<file path="src/rtl/serial_frame_tx.sv">
// -----------------------------------------------------------------------------
// serial_frame_tx
//
// Serialises a WIDTH-bit payload onto a single registered output, MSB first.
// A frame is requested with a start pulse while idle. The payload is captured
// on the accepting edge, so later changes on data never disturb a frame that
// is already in flight. Start is ignored while a frame is in progress, and no
// request is queued.
//
// Build option:
//   SERIAL_FRAME_TX_PREAMBLE_EN  When defined, every frame is preceded by the
//                                preamble 1,0,1. Busy then lasts WIDTH+3
//                                cycles. When undefined, the PRE state and
//                                its counter are not built, and busy lasts
//                                WIDTH cycles.
//
// Parameters:
//   WIDTH   payload bits per frame (legal range 2..32)
//
// Ports:
//   clk     single clock; all state updates on its rising edge
//   reset   synchronous, active-high; aborts any frame without a done pulse
//   start   frame request, sampled only in IDLE
//   data    payload, captured when start is accepted
//   x       registered serial bit stream
//   busy    high while a frame is being shifted out
//   done    one-cycle pulse in the cycle after the last frame bit
// -----------------------------------------------------------------------------
module serial_frame_tx #(
   parameter int WIDTH = 8
) (
   input  logic             clk,
   input  logic             reset,
   input  logic             start,
   input  logic [WIDTH-1:0] data,
   output logic             x,
   output logic             busy,
   output logic             done
);

   // The counter must hold the value WIDTH itself, so it gets one spare code.
   localparam int            CW   = $clog2(WIDTH + 1);
   localparam logic [CW-1:0] LAST = CW'(WIDTH);

   localparam logic [1:0] IDLE = 2'd0;
`ifdef SERIAL_FRAME_TX_PREAMBLE_EN
   localparam logic [1:0] PRE  = 2'd1;
`endif
   localparam logic [1:0] DATA = 2'd2;
   localparam logic [1:0] DONE = 2'd3;

   logic [1:0]       state;
   logic [WIDTH-1:0] shift;
   logic [CW-1:0]    cnt;    // number of payload bits already placed on x
`ifdef SERIAL_FRAME_TX_PREAMBLE_EN
   logic [1:0]       pre_cnt; // index of the preamble bit currently on x
`endif

   // NOTE: every register here, including the shift register, is cleared by
   // reset; all state is updated with non-blocking assignments, so the case
   // arms below read the values from before this edge.
   always_ff @(posedge clk) begin
      if (reset) begin
         state   <= IDLE;
         shift   <= '0;
         cnt     <= '0;
         x       <= 1'b0;
         busy    <= 1'b0;
         done    <= 1'b0;
`ifdef SERIAL_FRAME_TX_PREAMBLE_EN
         pre_cnt <= 2'd0;
`endif
      end else begin
         case (state)
            IDLE: begin
               x    <= 1'b0;
               busy <= 1'b0;
               done <= 1'b0;
               if (start) begin
                  busy <= 1'b1;
`ifdef SERIAL_FRAME_TX_PREAMBLE_EN
                  // First preamble bit goes out in the cycle after acceptance.
                  state   <= PRE;
                  shift   <= data;
                  x       <= 1'b1;
                  pre_cnt <= 2'd0;
`else
                  // The payload MSB goes straight out. It counts as bit 1.
                  state <= DATA;
                  x     <= data[WIDTH-1];
                  shift <= data << 1;
                  cnt   <= CW'(1);
`endif
               end
            end

`ifdef SERIAL_FRAME_TX_PREAMBLE_EN
            PRE: begin
               case (pre_cnt)
                  2'd0: begin
                     x       <= 1'b0;
                     pre_cnt <= 2'd1;
                  end
                  2'd1: begin
                     x       <= 1'b1;
                     pre_cnt <= 2'd2;
                  end
                  default: begin
                     // The last preamble bit is on x. Launch the payload MSB.
                     state   <= DATA;
                     x       <= shift[WIDTH-1];
                     shift   <= shift << 1;
                     cnt     <= CW'(1);
                     pre_cnt <= 2'd0;
                  end
               endcase
            end
`endif

            DATA: begin
               if (cnt == LAST) begin
                  state <= DONE;
                  x     <= 1'b0;
                  busy  <= 1'b0;
                  done  <= 1'b1;
                  cnt   <= '0;
               end else begin
                  x     <= shift[WIDTH-1];
                  shift <= shift << 1;
                  cnt   <= cnt + 1'b1;
               end
            end

            DONE: begin
               state <= IDLE;
               x     <= 1'b0;
               busy  <= 1'b0;
               done  <= 1'b0;
            end

            default: begin
               state <= IDLE;
               x     <= 1'b0;
               busy  <= 1'b0;
               done  <= 1'b0;
            end
         endcase
      end
   end

endmodule

</file>
<file path="config.mk">
export PLATFORM = asap7
export DESIGN_NAME = serial_frame_tx
export DESIGN_NICKNAME = d
export VERILOG_FILES = /design/src/rtl/serial_frame_tx.sv
export SDC_FILE = /design/constraint.sdc
export NUM_CORES = 1
export LEC_CHECK = 0
export BUFFER_PORTS_ARGS = -buffer_cell BUFx2_ASAP7_75t_R
export CAP_MARGIN = 0
export CELL_PAD_IN_SITES_DETAIL_PLACEMENT = 1
export CELL_PAD_IN_SITES_GLOBAL_PLACEMENT = 1
export CORE_MARGIN = 1
export CORE_UTILIZATION = 44
export CORNER = TC
export CTS_BUF_LIST = BUFx16f_ASAP7_75t_R
export DETAILED_ROUTE_END_ITERATION = 10
export PLACE_DENSITY = 0.8
export SYNTH_ARGS = -nofsm -noshare
export SYNTH_HDL_FRONTEND = slang
export SYNTH_SLANG_ARGS = --single-unit
</file>
<file path="constraint.sdc">
# times in ps, capacitances in fF
create_clock -name clk -period 420 [get_ports clk]
set_input_delay 84 -clock clk [delete_from_list [all_inputs] [get_ports clk]]
set_output_delay 84 -clock clk [all_outputs]
set_load 5 [all_outputs]
</file>
<file path="asap7_excerpts/config.mk">
# Excerpt of asap7/config.mk
# The design's config.mk overrides what is set with ?=.
export DONT_USE_CELLS          = *x1p*_ASAP7* *xp*_ASAP7*
export DONT_USE_CELLS          += SDF* ICG*
export MIN_ROUTING_LAYER       ?= M2
export MIN_CLK_ROUTING_LAYER   ?= M4
export MAX_ROUTING_LAYER       ?= M7
</file>
<file path="asap7_excerpts/tech.lef">
# Excerpt of asap7/lef/asap7_tech_1x_201209.lef
LAYER M1
  TYPE ROUTING ;
  DIRECTION VERTICAL ;
  PITCH 0.036 ;
  WIDTH 0.018 ;
END M1
LAYER M2
  TYPE ROUTING ;
  DIRECTION HORIZONTAL ;
  WIDTH 0.018 ;
  PITCH 0.045 0.036 ;
END M2
LAYER M3
  TYPE ROUTING ;
  DIRECTION VERTICAL ;
  PITCH 0.036 ;
  WIDTH 0.018 ;
END M3
LAYER M4
  TYPE ROUTING ;
  DIRECTION HORIZONTAL ;
  PITCH 0.048 ;
  WIDTH 0.024 ;
END M4
LAYER M5
  TYPE ROUTING ;
  DIRECTION VERTICAL ;
  PITCH 0.048 ;
  WIDTH 0.024 ;
END M5
LAYER M6
  TYPE ROUTING ;
  DIRECTION HORIZONTAL ;
  PITCH 0.064 ;
  WIDTH 0.032 ;
END M6
LAYER M7
  TYPE ROUTING ;
  DIRECTION VERTICAL ;
  PITCH 0.064 ;
  WIDTH 0.032 ;
  TYPE ROUTING ;
  DIRECTION VERTICAL ;
END M7
# Excerpt of asap7/lef/asap7sc7p5t_28_R_1x_220121a.lef
SITE asap7sc7p5t
  CLASS CORE ;
  SIZE 0.054 BY 0.270 ;
END asap7sc7p5t
</file>
<file path="asap7_excerpts/setRC.tcl">
# Excerpt of asap7/setRC.tcl
# kohm/um and fF/um, for estimates until the routed wires are extracted.
set_layer_rc -layer M2 -resistance 4.62311E-02 -capacitance 1.84542E-01
set_layer_rc -layer M3 -resistance 3.63251E-02 -capacitance 1.53955E-01
set_layer_rc -layer M4 -resistance 2.03083E-02 -capacitance 1.89434E-01
set_layer_rc -layer M5 -resistance 1.93005E-02 -capacitance 1.71593E-01
set_layer_rc -layer M6 -resistance 1.18619E-02 -capacitance 1.76146E-01
set_layer_rc -layer M7 -resistance 1.25311E-02 -capacitance 1.47030E-01
set_wire_rc -signal -resistance 3.23151E-02 -capacitance 1.73323E-01
set_wire_rc -clock -resistance 5.13971E-02 -capacitance 1.44549E-01
</file>
<file path="asap7_excerpts/cells.lib">
/* An excerpt, not the whole library; the values are those that the flow read. Cells: for some kinds
   of gate, the type with the most total area after synthesis of run 1. Some cells of the worst
   setup path after layout of run 1 are included. Delay tables are given for some arcs of that path,
   cut to the rows and columns near its slews and loads. All files have the units and conditions of
   the first. Other cells, attributes and tables are omitted. */
/* asap7/lib/NLDM/asap7sc7p5t_AO_RVT_TT_nldm_211120.lib.gz */
library (asap7sc7p5t_AO_RVT_TT_nldm_211120) {
  delay_model : table_lookup;
  capacitive_load_unit (1,ff);
  leakage_power_unit : "1pW";
  time_unit : "1ps";
  voltage_unit : "1V";
  input_threshold_pct_fall : 50;
  input_threshold_pct_rise : 50;
  nom_temperature : 25;
  nom_voltage : 0.7;
  output_threshold_pct_fall : 50;
  output_threshold_pct_rise : 50;
  slew_lower_threshold_pct_fall : 10;
  slew_lower_threshold_pct_rise : 10;
  slew_upper_threshold_pct_fall : 90;
  slew_upper_threshold_pct_rise : 90;
  operating_conditions (PVT_0P7V_25C) {
    process : 1;
    temperature : 25;
    voltage : 0.7;
  }
  lu_table_template (delay_template_7x7_x1) {
    variable_1 : input_net_transition;
    variable_2 : total_output_net_capacitance;
  }
  cell (AO211x2_ASAP7_75t_R) {
    area : 0.23328;
    leakage_power () {
      value : 187.765;
    }
    pin (Y) {
      direction : output;
      function : "(A1 * A2) + (B) + (C)";
    }
    pin (A1) {
      direction : input;
      capacitance : 0.904652;
    }
    pin (A2) {
      direction : input;
      capacitance : 0.85239;
    }
    pin (B) {
      direction : input;
      capacitance : 0.820134;
    }
    pin (C) {
      direction : input;
      capacitance : 0.859869;
    }
  }
  cell (AOI21x1_ASAP7_75t_R) {
    area : 0.11664;
    pin (Y) {
      direction : output;
      function : "(!A1 * !B) + (!A2 * !B)";
      timing () {
        related_pin : "A2";
        timing_sense : negative_unate;
        timing_type : combinational;
        cell_rise (delay_template_7x7_x1) {
          index_1 ("40, 80, 160");
          index_2 ("1.44, 2.88, 5.76");
          values ( \
            "21.3561, 27.8388, 39.3208", \
            "27.3163, 35.4464, 48.9634", \
            "35.6474, 46.218, 63.007" \
          );
        }
      }
    }
    pin (A1) {
      direction : input;
      capacitance : 1.11252;
    }
    pin (A2) {
      direction : input;
      capacitance : 0.963289;
    }
    pin (B) {
      direction : input;
      capacitance : 1.13437;
    }
  }
}
/* asap7/lib/NLDM/asap7sc7p5t_INVBUF_RVT_TT_nldm_220122.lib.gz */
library (asap7sc7p5t_INVBUF_RVT_TT_nldm_211120) {
  lu_table_template (delay_template_7x7_x1) {
    variable_1 : input_net_transition;
    variable_2 : total_output_net_capacitance;
  }
  cell (INVx1_ASAP7_75t_R) {
    area : 0.04374;
    leakage_power () {
      value : 51.1588;
    }
    pin (Y) {
      direction : output;
      function : "!A";
    }
    pin (A) {
      direction : input;
      capacitance : 0.619928;
    }
  }
  cell (INVx2_ASAP7_75t_R) {
    area : 0.05832;
    pin (Y) {
      direction : output;
      function : "!A";
      timing () {
        related_pin : "A";
        timing_sense : negative_unate;
        timing_type : combinational;
        cell_fall (delay_template_7x7_x1) {
          index_1 ("40, 80, 160");
          index_2 ("1.44, 2.88");
          values ( \
            "12.5998, 17.2747", \
            "16.4394, 22.9061", \
            "21.1929, 30.1373" \
          );
        }
      }
    }
    pin (A) {
      direction : input;
      capacitance : 1.19281;
    }
  }
}
/* asap7/lib/NLDM/asap7sc7p5t_OA_RVT_TT_nldm_211120.lib.gz */
library (asap7sc7p5t_OA_RVT_TT_nldm_211120) {
  lu_table_template (delay_template_7x7_x1) {
    variable_1 : input_net_transition;
    variable_2 : total_output_net_capacitance;
  }
  cell (OA211x2_ASAP7_75t_R) {
    area : 0.11664;
    leakage_power () {
      value : 158.446;
    }
    pin (Y) {
      direction : output;
      function : "(A1 * B * C) + (A2 * B * C)";
      timing () {
        related_pin : "A1";
        timing_sense : positive_unate;
        timing_type : combinational;
        cell_rise (delay_template_7x7_x1) {
          index_1 ("20, 40, 80");
          index_2 ("1.44, 2.88");
          values ( \
            "30.5091, 34.6449", \
            "36.2462, 40.3988", \
            "44.6327, 48.8613" \
          );
        }
      }
    }
    pin (A1) {
      direction : input;
      capacitance : 0.488092;
    }
    pin (A2) {
      direction : input;
      capacitance : 0.516908;
    }
    pin (B) {
      direction : input;
      capacitance : 0.393812;
    }
    pin (C) {
      direction : input;
      capacitance : 0.404454;
    }
  }
}
/* asap7/lib/NLDM/asap7sc7p5t_SEQ_RVT_TT_nldm_220123.lib */
library (asap7sc7p5t_SEQ_RVT_TT_nldm_220123) {
  lu_table_template (delay_template_7x7) {
    variable_1 : input_net_transition;
    variable_2 : total_output_net_capacitance;
  }
  cell (DFFHQNx1_ASAP7_75t_R) {
    area : 0.2916;
    leakage_power () {
      value : 229.737;
    }
    pin (QN) {
      direction : output;
      function : "IQN";
      timing () {
        related_pin : "CLK";
        timing_sense : non_unate;
        timing_type : rising_edge;
        cell_rise (delay_template_7x7) {
          index_1 ("5, 10");
          index_2 ("2.88, 5.76, 11.52");
          values ( \
            "59.6949, 73.0025, 96.6372", \
            "61.4278, 74.7336, 98.3684" \
          );
        }
      }
    }
    pin (CLK) {
      direction : input;
      capacitance : 0.474736;
    }
    pin (D) {
      direction : input;
      capacitance : 0.558822;
    }
    ff (IQN,IQNN) {
      clocked_on : "CLK";
      next_state : "!D";
    }
  }
}
/* asap7/lib/NLDM/asap7sc7p5t_SIMPLE_RVT_TT_nldm_211120.lib.gz */
library (asap7sc7p5t_SIMPLE_RVT_TT_nldm_211120) {
  cell (AND3x1_ASAP7_75t_R) {
    area : 0.08748;
    leakage_power () {
      value : 100.76;
    }
    pin (Y) {
      direction : output;
      function : "(A * B * C)";
    }
    pin (A) {
      direction : input;
      capacitance : 0.589755;
    }
    pin (B) {
      direction : input;
      capacitance : 0.553015;
    }
    pin (C) {
      direction : input;
      capacitance : 0.55229;
    }
  }
}
</file>
# [Word level (Yosys, flattened, before mapping)]
# Index checks and enable logic that the tools add are counted.
[word_totals] elab_cells=34 reg_bits=17
[op_classes] n_bitwise=1 muxes=15 eq_ne=5 addsub=1 n_reduce_logical=6
[op_table] operator="$mux W8" n=2
[op_table] operator="$pmux W8 S2" n=1
[op_table] operator="$mux W4" n=2
[op_table] operator="$pmux W4 S2" n=1
[op_table] operator="$ne A2 B2 Y1 const B" n=3
[op_table] operator="$add A4 B1 Y4 const B" n=1
[op_table] operator="$eq A4 B4 Y1 const B" n=1
[op_table] operator="$mux W1" n=4
[op_table] operator="$mux W2" n=2
[op_table] operator="$pmux W1 S2" n=2
[op_table] operator="$pmux W2 S2" n=1
[op_table] operator="$reduce_and A2 Y1" n=2
[op_table] operator="$reduce_and A3 Y1" n=1
[op_table] operator="$eq A2 B2 Y1 const B" n=1
[op_table] operator="$logic_not A2 Y1" n=1
[op_table] operator="$reduce_bool A2 Y1" n=1
[op_table] operator="$reduce_or A2 Y1" n=1
[op_table] operator="$not A1 Y1" n=1

# [Longest topological paths before layout]
# Gate-level depths: netlist of run 1.
[depth] word_depth=3 ltp_mapped=6 ltp_nobuf=4

# [Worst setup path after synthesis of run 1]
# No wires, ideal clock.
[synth_path] kind="register to register" from="register cnt[0]" to="register shift[2]" period_less_slack_ps=230.2 required_ps=399.8 arrival_time_ps=210.1 stages_incl_launch_ff=7 setup_ps=20.2 path_slack_ps=189.8 cell_sequence="DFFHQNx1 > INVx2 > OR4x1 > BUFx6f > BUFx12f > AOI21x1 > OA211x2"
[synth_via] elab_chain_len=3
[synth_lines] item="start: declaration" line_no="54" text="logic [CW-1:0] cnt;"
[synth_lines] item="start signal: assignment" line_no="130" text="cnt <= cnt + 1'b1;"
[synth_lines] item="$eq A4 B4 Y1" line_no="121" text="if (cnt == LAST) begin"
[synth_lines] item="$ne A2 B2 Y1 (no line)"
[synth_lines] item="$reduce_and A3 Y1 (no line)"
[synth_lines] item="end signal: assignment" line_no="91" text="shift <= data << 1;"
[synth_lines] item="end signal: assignment" line_no="129" text="shift <= shift << 1;"
[synth_lines] item="end: declaration" line_no="53" text="logic [WIDTH-1:0] shift;"
# Every way passes these cells.
# A chain may end at the register's enable or synchronous reset.

# [Worst setup path after layout of run 1]
[layout_path] from="register cnt[0]" to="register shift[6]"
# Same word-level chain as after synthesis.

# [Use of the excerpt's cells after synthesis of run 1]
[synth_cells_by_type] cell_type="DFFHQNx1" n=16 area_um2=4.666
[synth_cells_by_type] cell_type="AO211x2" n=6 area_um2=1.400
[synth_cells_by_type] cell_type="AND3x1" n=11 area_um2=0.962
[synth_cells_by_type] cell_type="OA211x2" n=7 area_um2=0.816
[synth_cells_by_type] cell_type="INVx1" n=16 area_um2=0.700
[synth_cells_by_type] cell_type="AOI21x1" n=1 area_um2=0.117
[synth_cells_by_type] cell_type="INVx2" n=1 area_um2=0.058
[synth_cells_by_type] cell_type="other types (18)" n=40 area_um2=4.214
[synth_cells_by_type] cell_type="all cells" n=98 area_um2=12.932

# [Slew, load and delay along the final worst setup path of run 1]
# With extracted wires. A load is pins plus wire; the timer also models wire resistance, so a delay can differ from the table's value at that load.
[layout_path_start] kind="register to register" launch_clock_arrival_ps=35.9
[layout_path_arcs] cell_type="DFFHQNx1" arc="CLK to QN" edges="rise to rise" input_wire_delay_ps=0.0 input_transition_ps=9.2 load_fF=4.15 arc_delay_ps=66.9
[layout_path_arcs] cell_type="INVx2" arc="A to Y" edges="rise to fall" input_wire_delay_ps=0.2 input_transition_ps=49.1 load_fF=2.09 arc_delay_ps=15.6
[layout_path_arcs] cell_type="OR4x1" arc="C to Y" edges="fall to fall" input_wire_delay_ps=0.3 input_transition_ps=18.2 load_fF=13.11 arc_delay_ps=84.1
[layout_path_arcs] cell_type="AOI21x1" arc="A2 to Y" edges="fall to rise" input_wire_delay_ps=2.1 input_transition_ps=101.7 load_fF=3.88 arc_delay_ps=43.3
[layout_path_arcs] cell_type="OA211x2" arc="A1 to Y" edges="rise to rise" input_wire_delay_ps=0.2 input_transition_ps=56.0 load_fF=0.63 arc_delay_ps=37.2
[layout_capture] arrival_time_ps=285.9 required_ps=442.5 path_slack_ps=156.6

==> impl_metrics.toml, run 1 <==
[run_status]
outcome = "complete, no violations"

[cells_and_area]
fin_cells = 145
antennaDiodeCount = 0
drive_gt1_share_pct = 41.1
fin_nets = 120
layout_common_cells = "INVx1, DFFHQNx1, BUFx2, AND3x1"
syn2layout_area_growth_pct = 16.7

[clocking]
htreeDepth = 1
cts.sinks = 16
postCtsHoldBufs = 0
numCtsBuffers = 3
post_cts.repair.setup_buffers = 0
insertion_delay_ps = 36
cts_buffer_depth = 2
root_buffer = "BUFx16f"
cts_tree = "built"
clk_pin_slew_ps = 9
cts.repair.resized = 0

[timing]
slew_headroom_pct = 61.5
worst_slew_pin_slew_ps = 123
rsz0062_at_grt = "no"
fin_worst_skew_ps = 1.37
finalCritPeriodShare_pct = 62.7
finalMaxSlewViolations = 0
fmax_mhz = 3800
fin_crit_ps = 263
finalSetupTns_ps = 0
hold_viol = 0
finalSetupViolations = 0

[setup_path]
worstPathRequired_ps = 442
r2r_setup_slack_ps = 157
cp.arrival_ps = 286
crit_path_end_kind = "flop"
worstSetupPathType = "flop to flop"
path_max_fanout = 15
start_kind = "flop"

[drt]
wl_m3_um = 114
m4WireLength_um = 15
post_drt_wl_per_cell_um = 1.60
drtIter0Drc = 19
final_antenna_net_count = 0
wl_um = 232
dr.pass1.iters = 2
via_per_inst = 6.03
num_vias = 875
m2_length_um = 91
drc = 0

[die]
die_w_um = 7.42
die_y_um = 7.42
initial_core_util_pct = 47.2
core.rowCount = 19
num_io_pins = 14
dieArea_um2 = 55.1
core_area_um2 = 27.4

[yosys]
synth.distinct_cells = 25
yosys_warnings = 1
syn_area_um2 = 12.9
ys_seq_area_share_pct = 36.1
postSynthCellCount = 98
syn_area_per_cell_um2 = 0.132
ys_ff_latch = 16
syn_nets = 109

[power]
p_per_area_nw_per_um2 = 9090
p_sw_share_pct = 21.3
intPower_mw = 0.108
combPwrFrac_pct = 13.7
p_leak_nw = 12.6
seq_power_share_pct = 36.9
p_clk_share_pct = 49.4
switchingPower_mw = 0.0292
fin_total_pwr_mw = 0.137
peakVddDrop_mv = 3.93

[place]
gp_congestion = 0.483
place_inst = 142
io_buffers = 13
dp_hpwl_um = 159

[grt]
grt.overflow.total = 0
grtUsageTotal_pct = 5.43
grt_max_degree = 16
grt_pass1_vias = 921
grt_pass1_wl_um = 395

[hold_path]
worstHoldPathType = "flop to flop"

[run]
cap_violations = 0
[power groups by stage]
| stage | clock (mW) | sequential [mW] | combinational, mW |
|---|---|---|---|
| 4_1_cts | 0.0678 | 0.0506 | 0.0189 |
| 3_3_place_gp | 0 | 0.0514 | 0.0186 |
| 6_report | 0.0678 | 0.0505 | 0.0188 |
| 2_1_floorplan | 0 | 0.0513 | 0.0162 |
| 5_1_grt | 0.0696 | 0.0506 | 0.0199 |
| 3_5_place_dp | 0 | 0.0515 | 0.0188 |
[state kept, by name, summed over array words and instances (netlist names)]
name and cells:
shift 7, x 1, busy 1, done 1, state 2, cnt 4
[synth_stat cells]
library cell   n  area, um2
DFFHQNx1      16       4.67
INVx1         16      0.700
AND3x1        11      0.962
AO21x1         7      0.612
OA211x2        7      0.816
OA21x2         7      0.714
AO211x2        6       1.40
AND2x2         4      0.350
BUFx2          3      0.219
AO32x1         2      0.233
AOI211x1       2      0.350
BUFx6f         2      0.292
NAND2x1        2      0.175
NOR2x1         2      0.175
AND4x2         1      0.117
AND5x1         1      0.117
AOI21x1        1      0.117
BUFx12f        1      0.262
BUFx3          1     0.0875
INVx2          1     0.0583
INVx4          1     0.0875
OAI21x1        1      0.117
OR2x4          1      0.117
OR3x1          1     0.0875
OR4x1          1      0.102
[routing by layer]
| layer | vias to the layer above | part of all wire, % | GRT usage, % |
|---|---|---|---|
| M5 | 0 | 4.3 | 2.51 |
| M4 | 12 | 6.5 | 2.03 |
| M2 | 470 | 39 | 11.3 |
| M1 | 358 | - | - |
| M6 | 0 | 0 | 0 |
| M3 | 35 | 49 | 10.7 |
| M7 | - | 0 | 0 |
[critical path, stage by stage (launching register included)]
cell and delay, ps:
DFFHQNx1 67, INVx2 16, OR4x1 84, AOI21x1 43, OA211x2 37
[stage by stage]
stage / util [%] / hold slack, ps / cell area [um2] / worst slack (ps)
3_5_place_dp: 51.5 / 58.8 / 14.1 / 154
2_1_floorplan: - / 55.8 / 12.9 / 190
4_1_cts: 55.0 / 59.7 / 15.1 / 157
3_3_place_gp: 51.5 / 58.4 / 14.1 / 154
5_1_grt: 55.0 / 61.6 / 15.1 / 148
6_report: 55.0 / 58.5 / 15.1 / 157
[kinds of logic after synthesis]
| family | count (synthesis) | share of synthesized area (%) |
|---|---|---|
| buffers and inverters | 25 | 13.2 |
| DFF | 16 | 36.1 |
| and+or+nand+nor | 24 | 17.0 |
| AOI/OAI and AO/OA | 33 | 33.7 |
[final timing paths]
path,depth (start not counted),end,start
max,4,shift[6],cnt[0]
min,1,done,done
max reg2reg,4,shift[6],cnt[0]
min reg2reg,1,done,done
[area by class of cell]
type,count,area [um2]
Sequential cell,16,4.67
Tap cell,38,1.11
Multi-Input combinational cell,57,6.56
Clock buffer,3,0.962
Inverter,18,0.846
Fill cell,187,12.3
Timing Repair Buffer,13,0.948
No activity file was read; power rests on OpenSTA's default activity.
==> run 2: changes to the inputs <==
--- a/config.mk
+++ b/config.mk
@@ -10,11 +10,11 @@
 export CELL_PAD_IN_SITES_DETAIL_PLACEMENT = 1
 export CELL_PAD_IN_SITES_GLOBAL_PLACEMENT = 1
 export CORE_MARGIN = 1
-export CORE_UTILIZATION = 44
+export CORE_UTILIZATION = 40
 export CORNER = TC
 export CTS_BUF_LIST = BUFx16f_ASAP7_75t_R
 export DETAILED_ROUTE_END_ITERATION = 10
-export PLACE_DENSITY = 0.8
+export PLACE_DENSITY = 0.77
 export SYNTH_ARGS = -nofsm -noshare
 export SYNTH_HDL_FRONTEND = slang
 export SYNTH_SLANG_ARGS = --single-unit
==> constraint.sdc (replaced) <==
# times in ps, capacitances in fF
create_clock -name clk -period 240 [get_ports clk]
set_input_delay 48 -clock clk [delete_from_list [all_inputs] [get_ports clk]]
set_output_delay 48 -clock clk [all_outputs]
set_load 5 [all_outputs]
==> run 2 against run 1 <==
Critical path depth increased by 1. Flip-flop and latch count unchanged. Worst hold slack got worse by 30 ps. Final area increased by 5.2%. Non-clock buffer count grew 7. Critical path type unchanged. Largest power group unchanged.
==> impl_metrics.toml, run 2 (synthesized netlist as in run 1, its figures left out) <==
[run_status]
outcome = "complete, no violations"

[timing]
hold_viol = 0
fmax_mhz = 4350
fin_crit_ps = 230
whs_ps = 28.3
finalMaxSlewViolations = 0
rsz0062_at_grt = "no"
finalCritPeriodShare_pct = 95.8
finalSetupViolations = 0
worst_slew_pin_slew_ps = 84.9
finalSetupTns_ps = 0
slew_headroom_pct = 73.5
fin_worst_skew_ps = 1.46

[power]
peakVddDrop_mv = 8.23
seq_power_share_pct = 36.0
intPower_mw = 0.191
p_clk_share_pct = 49.7
combPwrFrac_pct = 14.3
p_per_area_nw_per_um2 = 15400
p_leak_nw = 14.0
switchingPower_mw = 0.0531
p_sw_share_pct = 21.7

[grt]
grt_max_degree = 14
grt.overflow.total = 0
grt_pass1_wl_um = 417
grtUsageTotal_pct = 5.62
grt_pass1_vias = 943

[place]
placedInstanceArea_um2 = 14.9
dp_hpwl_um = 181
io_buffers = 13
gp_congestion = 0.488
place_inst = 151

[cells_and_area]
largest_reg_flops = 7
finalCoreUtilization_pct = 52.4
syn2layout_area_growth_pct = 22.8
fin_cells = 155
largest-register = "shift"
fin_nets = 127
drive_gt1_share_pct = 45.2
reg.largest.list = "shift (7), cnt (4), state (2)"
antennaDiodeCount = 0
layout_common_cells = "INVx1, DFFHQNx1, BUFx2, AND3x1"
finalInstanceArea_um2 = 15.9

[die]
core.rowCount = 20
dieArea_um2 = 59.1
initial_core_util_pct = 42.6
core_area_um2 = 30.3
die_y_um = 7.69
die_w_um = 7.69
num_io_pins = 14

[drt]
final_antenna_net_count = 0
wl_um = 241
via_per_inst = 5.93
dr.pass1.iters = 2
num_vias = 919
drc = 0
post_drt_wl_per_cell_um = 1.55
drtIter0Drc = 20

[setup_path]
worstPathRequired_ps = 270
start_kind = "flop"
worstSetupPathType = "flop to flop"
path_max_fanout = 5
crit_path_end_kind = "flop"
cp.arrival_ps = 260

[hold_path]
worstHoldPathType = "input port to flop"

[clocking]
htreeDepth = 1
cts_tree = "built"
cts.sinks = 16
root_buffer = "BUFx16f"
cts_buffer_depth = 2
cts.repair.resized = 0
post_cts.repair.setup_buffers = 0
clk_pin_slew_ps = 9
insertion_delay_ps = 36
postCtsHoldBufs = 0
numCtsBuffers = 3

[run]
cap_violations = 0
==> run 2: cell types whose count changed in the layout (fill, tap and decap cells not counted) <==
cell    delta
BUFx3      +6
BUFx6f     +1
INVx2      +1
==> run 2: final timing paths <==
| kind | to | slack [ps] | startpoint | cells past startpoint |
|---|---|---|---|---|
| max | shift[2] | 10 | cnt[1] | 5 |
| min | done | 28 | reset | 2 |
| max reg2reg | shift[2] | 10 | cnt[1] | 5 |
| min reg2reg | done | 60 | done | 1 |
==> run 2: layout make-up <==
type,count,area [um2]
Sequential cell,16,4.67
Multi-Input combinational cell,57,6.56
Fill cell,211,14.4
Clock buffer,3,0.962
Timing Repair Buffer,20,1.62
Tap cell,40,1.17
Clock inverter,1,0.0583
Inverter,18,0.846
==> run 2: worst max-delay path, cell delays in order, from the launching register on <==
cell and delay (ps):
DFFHQNx1 64, INVx4 12, OR4x1 55, BUFx3 32
AO211x2 24, OA211x2 34
==> run 2: stage by stage <==
step	total power, mW	worst slack, ps
2_1_floorplan	0.118	9.78
3_3_place_gp	0.124	15.7
3_5_place_dp	0.125	12.3
4_1_cts	0.245	9.96
5_1_grt	0.250	5.28
6_report	0.244	10.1
==> run 2: per-layer routing <==
layer | up-vias | wire length [um] | global-route usage (%)
M3 | 34 | 121 | 11.3
M1 | 373 | - | -
M4 | 10 | 14 | 1.84
M7 | - | 0 | 0
M5 | 0 | 7 | 2.16
M6 | 0 | 0 | 0
M2 | 502 | 97 | 12.1
==> run 2: power groups by stage <==
stage	Clock, mW	Combinational, mW	Sequential [mW]
6_report	0.122	0.0349	0.0880
5_1_grt	0.125	0.0367	0.0882
4_1_cts	0.122	0.0352	0.0881
3_5_place_dp	0	0.0350	0.0897
3_3_place_gp	0	0.0346	0.0895
2_1_floorplan	0	0.0283	0.0898
==> run 3: changes to the inputs <==
--- a/config.mk
+++ b/config.mk
@@ -5,7 +5,7 @@
 export SDC_FILE = /design/constraint.sdc
 export NUM_CORES = 1
 export LEC_CHECK = 0
-export BUFFER_PORTS_ARGS = -buffer_cell BUFx2_ASAP7_75t_R
+export BUFFER_PORTS_ARGS = -buffer_cell BUFx4_ASAP7_75t_R
 export CAP_MARGIN = 0
 export CELL_PAD_IN_SITES_DETAIL_PLACEMENT = 1
 export CELL_PAD_IN_SITES_GLOBAL_PLACEMENT = 1
==> run 3 against run 2 <==
Non-clock buffer count up 1. Flip-flop and latch count unchanged. Worst hold slack better by 3.3 ps. Power up 1.1%. Cell count up 0.65%. Sequential share of layout area down 0.74 points. Setup slack better by 7.8 ps. Largest power group unchanged. Combinational power up 6.0%. Critical path depth unchanged. Die area unchanged. Utilization up 1.3 points. Sequential power about the same.
==> impl_metrics.toml, run 3 (synthesized netlist as in run 1, its figures left out) <==
[run_status]
outcome = "complete, no violations"

[power]
p_per_area_nw_per_um2 = 15200
p_sw_share_pct = 21.7
p_leak_nw = 14.8
seq_power_share_pct = 35.6
peakVddDrop_mv = 7.78
switchingPower_mw = 0.0537
intPower_mw = 0.193
p_clk_share_pct = 49.4
fin_total_pwr_mw = 0.247
combPwrFrac_pct = 15.0

[setup_path]
r2r_setup_slack_ps = 18
crit_path_end_kind = "flop"
critical_path.max_stage_delay_ps = 65
path_max_fanout = 8
cp.arrival_ps = 252
worstPathRequired_ps = 270
worstSetupPathType = "flop to flop"
start_kind = "flop"
reg2reg_depth = 5
crit_path_top_delay_cell = "DFFHQNx1"
crit_chain = "INVx4 -> OR4x1 -> BUFx3 -> AO211x2 -> OA211x2"

[timing]
fin_worst_skew_ps = 1.19
worst_slew_pin_slew_ps = 83.9
finalCritPeriodShare_pct = 92.6
layout_setup_ws_ps = 17.8
fin_crit_ps = 222
rsz0062_at_grt = "no"
finalSetupTns_ps = 0
finalSetupViolations = 0
hold_viol = 0
finalMaxSlewViolations = 0
slew_headroom_pct = 73.8
fmax_mhz = 4500

[die]
num_io_pins = 14
initial_core_util_pct = 42.6
core_area_um2 = 30.3
die_w_um = 7.69
die_y_um = 7.69
core.rowCount = 20
dieArea_um2 = 59.1

[run]
cap_violations = 0

[grt]
grtUsageTotal_pct = 5.46
grt_pass1_vias = 939
grt_max_degree = 14
grt_pass1_wl_um = 414
grt.overflow.total = 0

[drt]
drtIter0Drc = 14
m4WireLength_um = 11
wl_um = 237
m2_length_um = 105
wl_m3_um = 116
dr.pass1.iters = 3
post_drt_wl_per_cell_um = 1.52
via_per_inst = 5.86
final_antenna_net_count = 0
dr.max_layer_used = "M5"
drc = 0
num_vias = 914

[cells_and_area]
fin_nets = 128
layout_common_cells = "INVx1, DFFHQNx1, BUFx4, AND3x1, BUFx3"
finalCoreUtilization_pct = 53.7
n_fill_cell = 218
largest_reg_flops = 7
syn2layout_area_growth_pct = 25.9
drive_gt1_share_pct = 45.7
largest-register = "shift"
reg.largest.list = "shift (7), cnt (4), state (2)"
antennaDiodeCount = 0

[clocking]
cts_buffer_depth = 2
cts.repair.resized = 0
post_cts.repair.setup_buffers = 0
root_buffer = "BUFx16f"
numCtsBuffers = 3
cts_tree = "built"
cts.sinks = 16
htreeDepth = 1
clk_pin_slew_ps = 10
insertion_delay_ps = 35
postCtsHoldBufs = 0

[place]
dp_slack_ps = 20.5
dp_hpwl_um = 171
io_buffers = 13
gp_congestion = 0.491

[hold_path]
worstHoldPathType = "input port to flop"
whs_path_depth = 2
-- run 3: cell types whose count changed in the layout (fill, tap and decap cells not counted) --
cell / delta
BUFx2: -13
BUFx3: +2
BUFx4: +13
BUFx6f: -1
-- run 3: cell type report --
| cell class | instances | area, um2 | area share (%) |
|---|---|---|---|
| well taps | 40 | 1.17 | 7.16 |
| clock inverters | 1 | 0.0583 | 0.358 |
| inverters | 18 | 0.846 | 5.19 |
| repair buffers | 21 | 2.03 | 12.4 |
| multi-input cells | 57 | 6.56 | 40.3 |
| flip-flops and latches | 16 | 4.67 | 28.6 |
| clock buffers | 3 | 0.962 | 5.91 |
-- run 3: per-layer routing --
layer  track usage (%)  vias to the layer above
M1                   -                      375
M2                12.2                      499
M3                10.9                       34
M4                1.70                        6
M5                1.80                        0
M6                   0                        0
M7                   0                        -
-- run 3: critical path, delay by kind of cell, from the launching register on --
family	cells	cell delay [ps]
flops	1	65
simple gates	1	47
buf+inv	2	44
compound gates	2	60
-- run 3: power by group through the flow --
stage               registers [mW]  clock network (mW)  logic, mW
floorplan                   0.0898                   0     0.0283
global placement            0.0895                   0     0.0366
detailed placement          0.0897                   0     0.0369
CTS                         0.0881               0.122     0.0372
global route                0.0882               0.125     0.0389
finish                      0.0880               0.122     0.0370
-- run 3: final timing paths --
check,startpoint,to
max,cnt[1],shift[5]
min,reset,done
max reg2reg,cnt[1],shift[5]
min reg2reg,done,done
-- run 3: through the flow --
step / instances / area (um2) / hold WS [ps]
CTS: 156 / 16.3 / 31.5
detailed placement: 152 / 15.3 / 58.0
global route: 156 / 16.3 / 32.0
finish: 156 / 16.3 / 31.6
floorplan: 98 / 12.9 / 43.7
global placement: 152 / 15.3 / 58.3
